`config.mk`:
```
export PLATFORM = ihp-sg13g2
export DESIGN_NAME = multicycle_ctrl_flat
export DESIGN_NICKNAME = d
export VERILOG_FILES = /design/src/rtl/multicycle_ctrl_if.sv /design/src/rtl/multicycle_ctrl.sv /design/src/flat_wrapper.sv
export SDC_FILE = /design/constraint.sdc
export NUM_CORES = 1
export LEC_CHECK = 0
export ABC_AREA = 1
export ABC_CLOCK_PERIOD_IN_PS = 800
export BUFFER_PORTS_ARGS = -buffer_cell sg13g2_buf_2
export CORE_AREA = 25 25 88 91
export CTS_CLUSTER_DIAMETER = 100
export DETAILED_ROUTE_END_ITERATION = 7
export DIE_AREA = 0 0 113 116
export GPL_TIMING_DRIVEN = 1
export MAX_ROUTING_LAYER = Metal4
export PLACE_DENSITY = 0.49
export SYNTH_ARGS = -nofsm -noshare
export SYNTH_HDL_FRONTEND = slang
export SYNTH_SLANG_ARGS = --single-unit
```
`constraint.sdc`:
```
create_clock -name clk -period 0.8 [get_ports clk]
set_input_delay 0.12 -clock clk [delete_from_list [all_inputs] [get_ports clk]]
set_output_delay 0.12 -clock clk [all_outputs]
set_load 0.02 [all_outputs]
```
`src/rtl/multicycle_ctrl_if.sv`:
```
// Control bundle between the multicycle controller and its datapath/memory.
// The controller drives every control strobe; op and mem_ready come back in.
interface multicycle_ctrl_if;
  logic [5:0] op;
  logic       mem_ready;
  logic       mem_req;
  logic       iord;
  logic       memwrite;
  logic       irwrite;
  logic       pcwrite;
  logic       branch;
  logic [1:0] pcsrc;
  logic       alusrca;
  logic [1:0] alusrcb;
  logic [1:0] aluop;
  logic       regdst;
  logic       memtoreg;
  logic       regwrite;
  logic       instr_done;
  logic       illegal_op;
  logic [3:0] state;

  modport master (
    input  op, mem_ready,
    output mem_req, iord, memwrite, irwrite, pcwrite, branch, pcsrc,
           alusrca, alusrcb, aluop, regdst, memtoreg, regwrite,
           instr_done, illegal_op, state
  );

  modport slave (
    output op, mem_ready,
    input  mem_req, iord, memwrite, irwrite, pcwrite, branch, pcsrc,
           alusrca, alusrcb, aluop, regdst, memtoreg, regwrite,
           instr_done, illegal_op, state
  );
endinterface

```
`src/rtl/multicycle_ctrl.sv`:
```
// Multicycle MIPS-style control FSM: one state register, decoded control
// outputs, all strobes masked to 0 while resetn is low.
module multicycle_ctrl (
  input  logic                  clk,
  input  logic                  resetn,
  multicycle_ctrl_if.master     bus
);

  localparam logic [3:0] FETCH    = 4'd0;
  localparam logic [3:0] DECODE   = 4'd1;
  localparam logic [3:0] MEMADR   = 4'd2;
  localparam logic [3:0] MEMRD    = 4'd3;
  localparam logic [3:0] MEMWB    = 4'd4;
  localparam logic [3:0] MEMWR    = 4'd5;
  localparam logic [3:0] EXECUTE  = 4'd6;
  localparam logic [3:0] ALUWB    = 4'd7;
  localparam logic [3:0] BRANCH   = 4'd8;
  localparam logic [3:0] ADDIEXEC = 4'd9;
  localparam logic [3:0] ADDIWB   = 4'd10;
  localparam logic [3:0] JUMP     = 4'd11;

  localparam logic [5:0] OP_LW    = 6'b100011;
  localparam logic [5:0] OP_SW    = 6'b101011;
  localparam logic [5:0] OP_RTYPE = 6'b000000;
  localparam logic [5:0] OP_BEQ   = 6'b000100;
  localparam logic [5:0] OP_ADDI  = 6'b001000;
  localparam logic [5:0] OP_J     = 6'b000010;

  // Unknown opcodes map back to FETCH; the illegal flag comes from this too.
  function automatic logic [3:0] decode_next(input logic [5:0] opc);
    case (opc)
      OP_LW, OP_SW: decode_next = MEMADR;
      OP_RTYPE:     decode_next = EXECUTE;
      OP_BEQ:       decode_next = BRANCH;
      OP_ADDI:      decode_next = ADDIEXEC;
      OP_J:         decode_next = JUMP;
      default:      decode_next = FETCH;
    endcase
  endfunction

  logic [3:0] state_r;
  logic [3:0] next_s;
  logic       mem_req_s, iord_s, memwrite_s, irwrite_s, pcwrite_s, branch_s;
  logic [1:0] pcsrc_s, alusrcb_s, aluop_s;
  logic       alusrca_s, regdst_s, memtoreg_s, regwrite_s;
  logic       instr_done_s, illegal_op_s;

  // State register, asynchronously forced to FETCH.
  always_ff @(posedge clk or negedge resetn) begin
    if (!resetn) begin
      state_r <= FETCH;
    end else begin
      state_r <= next_s;
    end
  end

  // Next-state logic; mem_ready is only consulted in the three memory states.
  always_comb begin
    next_s = FETCH;
    case (state_r)
      FETCH:    next_s = bus.mem_ready ? DECODE : FETCH;
      DECODE:   next_s = decode_next(bus.op);
      MEMADR:   next_s = (bus.op == OP_LW) ? MEMRD : MEMWR;
      MEMRD:    next_s = bus.mem_ready ? MEMWB : MEMRD;
      MEMWB:    next_s = FETCH;
      MEMWR:    next_s = bus.mem_ready ? FETCH : MEMWR;
      EXECUTE:  next_s = ALUWB;
      ALUWB:    next_s = FETCH;
      BRANCH:   next_s = FETCH;
      ADDIEXEC: next_s = ADDIWB;
      ADDIWB:   next_s = FETCH;
      JUMP:     next_s = FETCH;
      default:  next_s = FETCH;
    endcase
  end

  // Control decode; anything not set in a state stays 0, codes 12-15 included.
  always_comb begin
    mem_req_s    = 1'b0;
    iord_s       = 1'b0;
    memwrite_s   = 1'b0;
    irwrite_s    = 1'b0;
    pcwrite_s    = 1'b0;
    branch_s     = 1'b0;
    pcsrc_s      = 2'b00;
    alusrca_s    = 1'b0;
    alusrcb_s    = 2'b00;
    aluop_s      = 2'b00;
    regdst_s     = 1'b0;
    memtoreg_s   = 1'b0;
    regwrite_s   = 1'b0;
    instr_done_s = 1'b0;
    illegal_op_s = 1'b0;
    case (state_r)
      FETCH: begin
        mem_req_s = 1'b1;
        alusrcb_s = 2'b01;
        irwrite_s = bus.mem_ready;
        pcwrite_s = bus.mem_ready;
      end
      DECODE: begin
        alusrcb_s = 2'b11;
        if (decode_next(bus.op) == FETCH) begin
          illegal_op_s = 1'b1;
          instr_done_s = 1'b1;
        end else begin
          illegal_op_s = 1'b0;
          instr_done_s = 1'b0;
        end
      end
      MEMADR: begin
        alusrca_s = 1'b1;
        alusrcb_s = 2'b10;
      end
      MEMRD: begin
        mem_req_s = 1'b1;
        iord_s    = 1'b1;
      end
      MEMWB: begin
        memtoreg_s   = 1'b1;
        regwrite_s   = 1'b1;
        instr_done_s = 1'b1;
      end
      MEMWR: begin
        mem_req_s    = 1'b1;
        iord_s       = 1'b1;
        memwrite_s   = 1'b1;
        instr_done_s = bus.mem_ready;
      end
      EXECUTE: begin
        alusrca_s = 1'b1;
        aluop_s   = 2'b10;
      end
      ALUWB: begin
        regdst_s     = 1'b1;
        regwrite_s   = 1'b1;
        instr_done_s = 1'b1;
      end
      BRANCH: begin
        alusrca_s    = 1'b1;
        aluop_s      = 2'b01;
        pcsrc_s      = 2'b01;
        branch_s     = 1'b1;
        instr_done_s = 1'b1;
      end
      ADDIEXEC: begin
        alusrca_s = 1'b1;
        alusrcb_s = 2'b10;
      end
      ADDIWB: begin
        regwrite_s   = 1'b1;
        instr_done_s = 1'b1;
      end
      JUMP: begin
        pcsrc_s      = 2'b10;
        pcwrite_s    = 1'b1;
        instr_done_s = 1'b1;
      end
      default: begin
        mem_req_s = 1'b0;
      end
    endcase
  end

  // Outputs gated by resetn so strobes drop without waiting for a clock.
  assign bus.mem_req    = mem_req_s    & resetn;
  assign bus.iord       = iord_s       & resetn;
  assign bus.memwrite   = memwrite_s   & resetn;
  assign bus.irwrite    = irwrite_s    & resetn;
  assign bus.pcwrite    = pcwrite_s    & resetn;
  assign bus.branch     = branch_s     & resetn;
  assign bus.pcsrc      = pcsrc_s      & {2{resetn}};
  assign bus.alusrca    = alusrca_s    & resetn;
  assign bus.alusrcb    = alusrcb_s    & {2{resetn}};
  assign bus.aluop      = aluop_s      & {2{resetn}};
  assign bus.regdst     = regdst_s     & resetn;
  assign bus.memtoreg   = memtoreg_s   & resetn;
  assign bus.regwrite   = regwrite_s   & resetn;
  assign bus.instr_done = instr_done_s & resetn;
  assign bus.illegal_op = illegal_op_s & resetn;
  assign bus.state      = state_r;

endmodule
```
`src/flat_wrapper.sv`:
```
// flat-port wrapper written by rule: the top's interface ports become plain ports
module multicycle_ctrl_flat 
  (clk, resetn, bus_op, bus_mem_ready, bus_mem_req, bus_iord, bus_memwrite, bus_irwrite, bus_pcwrite, bus_branch, bus_pcsrc, bus_alusrca, bus_alusrcb, bus_aluop, bus_regdst, bus_memtoreg, bus_regwrite, bus_instr_done, bus_illegal_op, bus_state);
  multicycle_ctrl_if bus_i ();
  input  logic clk;
  input  logic resetn;
  input wire logic [$bits(bus_i.op)-1:0] bus_op;
  input wire logic [$bits(bus_i.mem_ready)-1:0] bus_mem_ready;
  output wire logic [$bits(bus_i.mem_req)-1:0] bus_mem_req;
  output wire logic [$bits(bus_i.iord)-1:0] bus_iord;
  output wire logic [$bits(bus_i.memwrite)-1:0] bus_memwrite;
  output wire logic [$bits(bus_i.irwrite)-1:0] bus_irwrite;
  output wire logic [$bits(bus_i.pcwrite)-1:0] bus_pcwrite;
  output wire logic [$bits(bus_i.branch)-1:0] bus_branch;
  output wire logic [$bits(bus_i.pcsrc)-1:0] bus_pcsrc;
  output wire logic [$bits(bus_i.alusrca)-1:0] bus_alusrca;
  output wire logic [$bits(bus_i.alusrcb)-1:0] bus_alusrcb;
  output wire logic [$bits(bus_i.aluop)-1:0] bus_aluop;
  output wire logic [$bits(bus_i.regdst)-1:0] bus_regdst;
  output wire logic [$bits(bus_i.memtoreg)-1:0] bus_memtoreg;
  output wire logic [$bits(bus_i.regwrite)-1:0] bus_regwrite;
  output wire logic [$bits(bus_i.instr_done)-1:0] bus_instr_done;
  output wire logic [$bits(bus_i.illegal_op)-1:0] bus_illegal_op;
  output wire logic [$bits(bus_i.state)-1:0] bus_state;
  assign bus_i.op = bus_op;
  assign bus_i.mem_ready = bus_mem_ready;
  assign bus_mem_req = bus_i.mem_req;
  assign bus_iord = bus_i.iord;
  assign bus_memwrite = bus_i.memwrite;
  assign bus_irwrite = bus_i.irwrite;
  assign bus_pcwrite = bus_i.pcwrite;
  assign bus_branch = bus_i.branch;
  assign bus_pcsrc = bus_i.pcsrc;
  assign bus_alusrca = bus_i.alusrca;
  assign bus_alusrcb = bus_i.alusrcb;
  assign bus_aluop = bus_i.aluop;
  assign bus_regdst = bus_i.regdst;
  assign bus_memtoreg = bus_i.memtoreg;
  assign bus_regwrite = bus_i.regwrite;
  assign bus_instr_done = bus_i.instr_done;
  assign bus_illegal_op = bus_i.illegal_op;
  assign bus_state = bus_i.state;
  multicycle_ctrl u_core (.clk(clk), .resetn(resetn), .bus(bus_i));
endmodule
```
# Yosys cells after proc, flatten, opt, wreduce, memory -nomap -nowiden

Cells that the tools add are included.

Register bits: 4
Logic and storage cells: 65
Output and inout port bits: 22
Bits of input ports: 9

Bitwise operators: 15
Mux-type cells: 23
Reduce and logical (&&, ||, !) cells: 10
Equality and inequality tests: 16

Operators by type and width:

| kind               | number |
|---|---|
| $pmux 4 s7         | 1 |
| $pmux 4 s5         | 1 |
| $eq 4x3->1 const B | 4 |
| $eq 4x4->1 const B | 4 |
| $and 1x1->1        | 12 |
| $eq 6x6->1 const B | 2 |
| $mux 1             | 12 |
| $mux 3             | 3 |
| $eq 4x2->1 const B | 2 |
| $logic_not 4->1    | 2 |
| $pmux 2 s2         | 2 |
| $and 2x2->2        | 3 |
| $eq 6x2->1 const B | 1 |
| $eq 6x3->1 const B | 1 |
| $eq 6x4->1 const B | 1 |
| $logic_not 6->1    | 1 |
| $pmux 2 s3         | 1 |
| $reduce_or 2->1    | 3 |
| $reduce_or 3->1    | 2 |
| $reduce_or 5->1    | 1 |
| $eq 4x1->1 const B | 1 |
| $mux 4             | 1 |
| $reduce_or 4->1    | 1 |
| $pmux 1 s3         | 1 |
| $pmux 1 s2         | 1 |

# Depth between registers and ports, before layout

Gate-level depths: netlist of run 1.

Word-level depth: 8
Gate-level depth with buffers: 8
Mapped depth without buffers: 8

# Worst setup path after synthesis of run 1

No wires, ideal clock.

Path kind: reg-to-output
Start: reg u_core.state_r[3] (netlist: u_core.bus.state[3])
End: out bus_pcwrite
Slack: -172 ps
Required time: 680 ps
Arrival time: 852 ps
Stages on the path, launching flop included: 5
Buffers on the path: 0
Cell sequence: dfrbpq_1 nor2_2 nand4_1 nor2_1 or2_1

Cells in the longest elaborated chain, start to end: 3
Elaborated cells on any way between the ends: 4
Those cells by class: eq/ne: 1; mux: 1; bitwise: 1; reduce/logical: 1

Ends and longest elaborated chain:

| element                                              | RTL line               | text |
|---|---|---|
| from (decl)                                          | multicycle_ctrl.sv:41  | `logic [3:0] state_r;` |
| from (signal assigned)                               | multicycle_ctrl.sv:53  | `state_r <= next_s;` |
| $eq 4x4->1 / $logic_not 4->1 (equally long branches) | multicycle_ctrl.sv:94  | `case (state_r)` |
| $pmux 1 s2 (*)                                       | multicycle_ctrl.sv:94  |  |
| $and 1x1->1 (*)                                      | multicycle_ctrl.sv:170 | `assign bus.pcwrite = pcwrite_s & resetn;` |
| to (decl)                                            | flat_wrapper.sv:13     | `output wire logic [$bits(bus_i.pcwrite)-1:0] bus_pcwrite;` |

Mark *: on every way between the ends. The rest lies on a longest branch, timed or not.

# Final worst setup path of run 1

Ends and elaborated chain as after synthesis.

==> impl_metrics.json, run 1 <==
{
  "viasPerCell": 4.77,
  "grt_pass1_wl_mm": 5.46,
  "syn_nets": 111,
  "numPortBuffers": 30,
  "wirelength_metal2_mm": 1.89,
  "violations": "setup timing",
  "routed-via-count": 877,
  "cts_num_sinks": 4,
  "initial_core_util_pct": 25.0,
  "dr.first_iter.drc_count": 47,
  "place_area_sq_um": 1570,
  "min_path_type": "in -> reg",
  "max_slew.worst_pin.slew_ns": 0.163,
  "grt_use_total_pct": 5.05,
  "routed_wl_mm": 3.52,
  "crit_type": "reg -> out",
  "wl_metal3_mm": 1.61,
  "tap-cell-count": 0,
  "startpoint_type": "flop",
  "cts-root-buf": "buf_2",
  "wl_metal4_um": 15,
  "nFillCells": 274,
  "relSlewSlack_pct": 93.5,
  "syn_area_sq_um": 1000,
  "cp_max_fo": 5,
  "cts_tree": "built",
  "cts_buffers": 3,
  "leakage_nw": 139,
  "largest_register_ffs": 4,
  "syn_inst": 102,
  "antenna_cells": 0,
  "gp_congestion": 0.678,
  "finalCritPeriodShare_pct": 131,
  "postCtsHoldBufs": 0,
  "outcome": "finished, violations left",
  "drv_fanout": 0,
  "arrival_ns": 0.93,
  "hpwl_mm": 2.78,
  "clkTransAtPathRegs_ns": 0.03,
  "grt_setup_unrepaired": "true",
  "stdcell_count": 184,
  "drt_pre_antenna_iters": 4,
  "die_h_um": 116,
  "rows": 17,
  "grt_overflow_total": 0,
  "slowest_delay_ns": 0.20,
  "min_period_ns": 1.05,
  "ys_seq_elements": 4,
  "htreeDepth": 1,
  "dp_cells": 168,
  "path_cells": "nor2_2 -> nand4_1 -> nor2_2 -> or2_1 -> buf_8",
  "stdcell_area_sq_um": 1980,
  "fmax_mhz": 955,
  "avgSynthCellArea_sq_um": 9.84,
  "crit_top_cell": "nor2_2",
  "clk_latency_ns": 0.13,
  "clockBufferDepth": 2,
  "p_per_area_nw_per_um2": 560,
  "antenna_found_initial": 0,
  "synthDistinctLibCells": 22,
  "setup_violations": 22,
  "die_area_sq_um": 13100,
  "coreArea_sq_um": 4010,
  "crit_path_end_kind": "output pin",
  "hold_viol": 0,
  "die_w_um": 113,
  "dp_slack_ns": -0.0982,
  "peakVddDrop_v": 0.00468,
  "nNetsFinal": 195,
  "fin_tns_setup_ns": -3.60,
  "clock_skew_ns": 0.00513,
  "finalWorstSetupSlack_ns": -0.248,
  "drtAntennaViolNets": 0,
  "ios": 31,
  "required_ns": 0.68,
  "drcViolationCount": 0,
  "grt_pass1_vias": 917,
  "drive_above_1_share_pct": 51.6,
  "yosys_warnings": 1,
  "grt_max_degree": 7,
  "wl_per_cell_um": 19.1,
  "slew_violations": 0,
  "ys_seq_area_share_pct": 19.5,
  "drv_cap": 0,
  "cp_slowest_cell": "dfrbpq_2",
  "syn_to_final_growth_pct": 97.3
}
==> cell usage after synthesis, drive strengths merged <==
cell    count  area (sq um)
dfrbpq      4           196
a21oi       2          18.1
buf         2          14.5
o21ai       2          18.1
inv        19           111
nor2       24           189
nand3       6          54.4
nor3        9           103
nand3b      1          12.7
or2         1          9.07
nand2b      2          18.1
a221oi      1          14.5
a21o        1          12.7
nor2b       2          21.8
nand4       1          10.9
nand2      25           200
==> critical path: cells and delay by family (launching register included) <==
family,cells,cell delay [ns]
buffers and inverters,1,0.08
and+or+nand+nor,4,0.51
DFF,1,0.20
==> metal layers <==
| layer | GRT usage, % | part of all wire, % | vias up |
|---|---|---|---|
| Metal1 | - | - | 483 |
| Metal2 | 9.00 | 54 | 392 |
| Metal3 | 5.94 | 46 | 2 |
| Metal4 | 0 | 0.43 | 0 |
| Metal5 | - | 0 | - |
==> final timing paths <==
path / slack (ns) / start / depth (start not counted) / endpoint
setup / recovery: -0.25 / u_core.bus.state[3]$_DFF_PN0_ / 5 / bus_pcwrite
hold / removal: 0.30 / bus_mem_ready / 4 / u_core.bus.state[0]$_DFF_PN0_
setup reg to reg: -0.09 / u_core.bus.state[3]$_DFF_PN0_ / 9 / u_core.bus.state[1]$_DFF_PN0_
hold reg to reg: 0.51 / u_core.bus.state[2]$_DFF_PN0_ / 5 / u_core.bus.state[3]$_DFF_PN0_
max in group asynchronous: 0.44 / resetn / 2 / u_core.bus.state[2]$_DFF_PN0_
min in group asynchronous: 0.33 / resetn / 2 / u_core.bus.state[0]$_DFF_PN0_
==> cells in the final DEF, fill, tap and decap left out <==
cell type / instances
a21o_1: 1
a21oi_2: 2
a221oi_1: 1
buf_1: 37
buf_2: 34
buf_4: 1
buf_8: 12
dfrbpq_2: 4
inv_1: 11
inv_2: 6
inv_4: 2
nand2_1: 13
nand2_2: 12
nand2b_1: 2
nand3_1: 6
nand3b_1: 1
nand4_1: 1
nor2_1: 8
nor2_2: 16
nor2b_1: 1
nor2b_2: 1
nor3_1: 4
nor3_2: 5
o21ai_1: 2
or2_1: 1
==> where the power goes <==
group	internal, mW	switching, mW
registers	0.313	0.0207
logic	0.323	0.332
clock network	0.0730	0.0473
==> kinds of logic (layout without fill, tap and decap cells) <==
kind of cell | count (synthesis) | after routing | share of synthesized area, %
AO/OA/AOI/OAI | 6 | 6 | 6.33
flip-flops | 4 | 4 | 19.5
buffers and inverters | 21 | 103 | 12.5
AND/OR/NAND/NOR | 71 | 71 | 61.7
==> layout make-up <==
class / count / area [sq um] / area share [%]
multi-input combinational: 77 / 777 / 39.2
clock buffer: 3 / 27.2 / 1.37
sequential: 4 / 203 / 10.3
timing repair buffer: 81 / 847 / 42.8
inverter: 19 / 125 / 6.32
==> timing repair <==
item	in CTS	in global routing
setup buffers	19	9
setup endpoints to repair	20	22
pin swaps	19	13
cloned	0	0
gates resized for setup	30	21
==> through the flow <==
stage	total power [mW]	hold WS (ns)	utilization [%]
2_1_floorplan	0.589	0.217	-
3_3_place_gp	0.809	0.400	39.2
3_5_place_dp	0.812	0.401	39.2
4_1_cts	1.07	0.298	46.2
5_1_grt	1.18	0.314	49.4
6_report	1.11	0.297	49.4
Note: power is estimated with default switching activity, not from simulation.
==> run 2, diff against run 1 <==
--- a/config.mk
+++ b/config.mk
@@ -8,13 +8,15 @@
 export ABC_AREA = 1
 export ABC_CLOCK_PERIOD_IN_PS = 800
 export BUFFER_PORTS_ARGS = -buffer_cell sg13g2_buf_2
+export CELL_PAD_IN_SITES_DETAIL_PLACEMENT = 0
+export CELL_PAD_IN_SITES_GLOBAL_PLACEMENT = 1
 export CORE_AREA = 25 25 88 91
 export CTS_CLUSTER_DIAMETER = 100
 export DETAILED_ROUTE_END_ITERATION = 7
 export DIE_AREA = 0 0 113 116
 export GPL_TIMING_DRIVEN = 1
 export MAX_ROUTING_LAYER = Metal4
-export PLACE_DENSITY = 0.49
+export PLACE_DENSITY = 0.68
 export SYNTH_ARGS = -nofsm -noshare
 export SYNTH_HDL_FRONTEND = slang
 export SYNTH_SLANG_ARGS = --single-unit
==> run 2 against run 1 <==
Against the previous run:
- the run still ends with setup timing unresolved
- count of clock-buffer cells in the layout unchanged
- power increased by 2.2%
- non-clock buffer count increased by 3
- die area unchanged
- first-iteration DRC count increased by 30%
- cell area increased by 2.6%
- largest power group unchanged
==> impl_metrics.json, run 2 (synthesis gave the netlist of run 1 again) <==
{
  "cts-root-buf": "buf_2",
  "min_period_ns": 1.06,
  "peakVddDrop_v": 0.00718,
  "wirelength_metal2_mm": 1.88,
  "crit_type": "reg -> out",
  "power.total_mw": 1.13,
  "r2r_slack_ns": -0.09,
  "grt_pass1_wl_mm": 5.42,
  "outcome": "finished, violations left",
  "cts_tree": "built",
  "clockBufferDepth": 2,
  "numPortBuffers": 30,
  "gp_congestion": 0.667,
  "die_w_um": 113,
  "cp_max_fo": 4,
  "setup_violations": 22,
  "stdcell_count": 187,
  "initial_core_util_pct": 25.0,
  "r2r_cells": 8,
  "die_area_sq_um": 13100,
  "max_slew.worst_pin.slew_ns": 0.159,
  "hold_slack_ns": 0.189,
  "hold_viol": 0,
  "drt_pre_antenna_iters": 4,
  "leakage_nw": 137,
  "routed_wl_mm": 3.52,
  "wl_metal3_mm": 1.57,
  "hpwl_mm": 2.76,
  "finalCritPeriodShare_pct": 132,
  "setup.worst_path.start": "u_core.bus.state[3]$_DFF_PN0_",
  "grt_overflow_total": 0,
  "slew_violations": 0,
  "startpoint_type": "flop",
  "dp_cells": 169,
  "tap-cell-count": 0,
  "grt_max_degree": 7,
  "coreArea_sq_um": 4010,
  "crit_path_end_kind": "output pin",
  "dp_slack_ns": -0.0924,
  "final_util_pct": 50.6,
  "stdcell_area_sq_um": 2030,
  "die_h_um": 116,
  "drcViolationCount": 0,
  "drv_fanout": 0,
  "postCtsHoldBufs": 0,
  "layout.cells.most_common": "buf_1",
  "drive_above_1_share_pct": 49.7,
  "clkTransAtPathRegs_ns": 0.03,
  "place_area_sq_um": 1570,
  "antenna_found_initial": 0,
  "viasPerCell": 4.73,
  "r2r-start": "u_core.bus.state[0]$_DFF_PN0_",
  "htreeDepth": 1,
  "r2r-end": "u_core.bus.state[3]$_DFF_PN0_",
  "required_ns": 0.68,
  "violations": "setup timing",
  "wl_metal4_um": 76,
  "grt_pass1_vias": 921,
  "ios": 31,
  "cts_num_sinks": 4,
  "rows": 17,
  "finalWorstSetupSlack_ns": -0.256,
  "cts_buffers": 3,
  "nNetsFinal": 198,
  "grt_setup_unrepaired": "true",
  "final_cell_mix": "buf_1 (41), buf_2 (31), nor2_2 (17)",
  "largest_register_ffs": 4,
  "fmax_mhz": 947,
  "crit_path_end": "bus_regwrite",
  "drv_cap": 0,
  "routed-via-count": 885,
  "p_per_area_nw_per_um2": 558,
  "wl_per_cell_um": 18.8,
  "antenna_cells": 0,
  "clock_skew_ns": 0.00275,
  "fin_tns_setup_ns": -3.68,
  "arrival_ns": 0.94,
  "grt_use_total_pct": 5.06,
  "syn_to_final_growth_pct": 102,
  "clk_latency_ns": 0.14,
  "drtAntennaViolNets": 0,
  "min_path_type": "in -> async",
  "dr.first_iter.drc_count": 61,
  "relSlewSlack_pct": 93.6
}
==> run 2: area by class of cell <==
| class | count | area [sq um] |
|---|---|---|
| Clock buffer | 3 | 27.2 |
| Fill cell | 264 | 1980 |
| Inverter | 19 | 123 |
| Multi-Input combinational cell | 77 | 780 |
| Sequential cell | 4 | 203 |
| Timing Repair Buffer | 84 | 896 |
==> run 2: worst min-delay path by stage <==
stage	from	endpoint	slack, ns	depth (start not counted)
after global routing	resetn	u_core.bus.state[0]$_DFF_PN0_	0.19	1
after global placement	resetn	u_core.bus.state[0]$_DFF_PN0_	0.33	1
after floorplan	resetn	u_core.bus.state[0]$_DFF_PN0_	0.22	0
after CTS	resetn	u_core.bus.state[0]$_DFF_PN0_	0.19	1
final	resetn	u_core.bus.state[0]$_DFF_PN0_	0.19	1
after detailed placement	resetn	u_core.bus.state[0]$_DFF_PN0_	0.34	1
==> run 2: repair_timing <==
| item | in CTS | in global routing |
|---|---|---|
| gates resized for setup | 34 | 15 |
| pin swaps | 7 | 10 |
| setup buffers | 14 | 7 |
| endpoints found under the setup margin | 22 | 22 |
==> run 2: critical path: stages, from the launching register on <==
cell	delay (ns)
dfrbpq_2	0.20
buf_8	0.08
nor2_2	0.08
nand2_2	0.11
a21oi_2	0.10
inv_1	0.05
o21ai_1	0.05
buf_2	0.13
==> run 2: report_power, final <==
part	switching (mW)	internal [mW]
Combinational	0.339	0.336
Sequential	0.0217	0.313
Clock	0.0505	0.0731
==> run 2: layer usage <==
metal | global-route usage, % | vias up | share of wire (%)
Metal4 | 0 | 0 | 2.2
Metal2 | 9.60 | 385 | 53
Metal3 | 5.49 | 11 | 44
Metal1 | - | 489 | -
Metal5 | - | - | 0
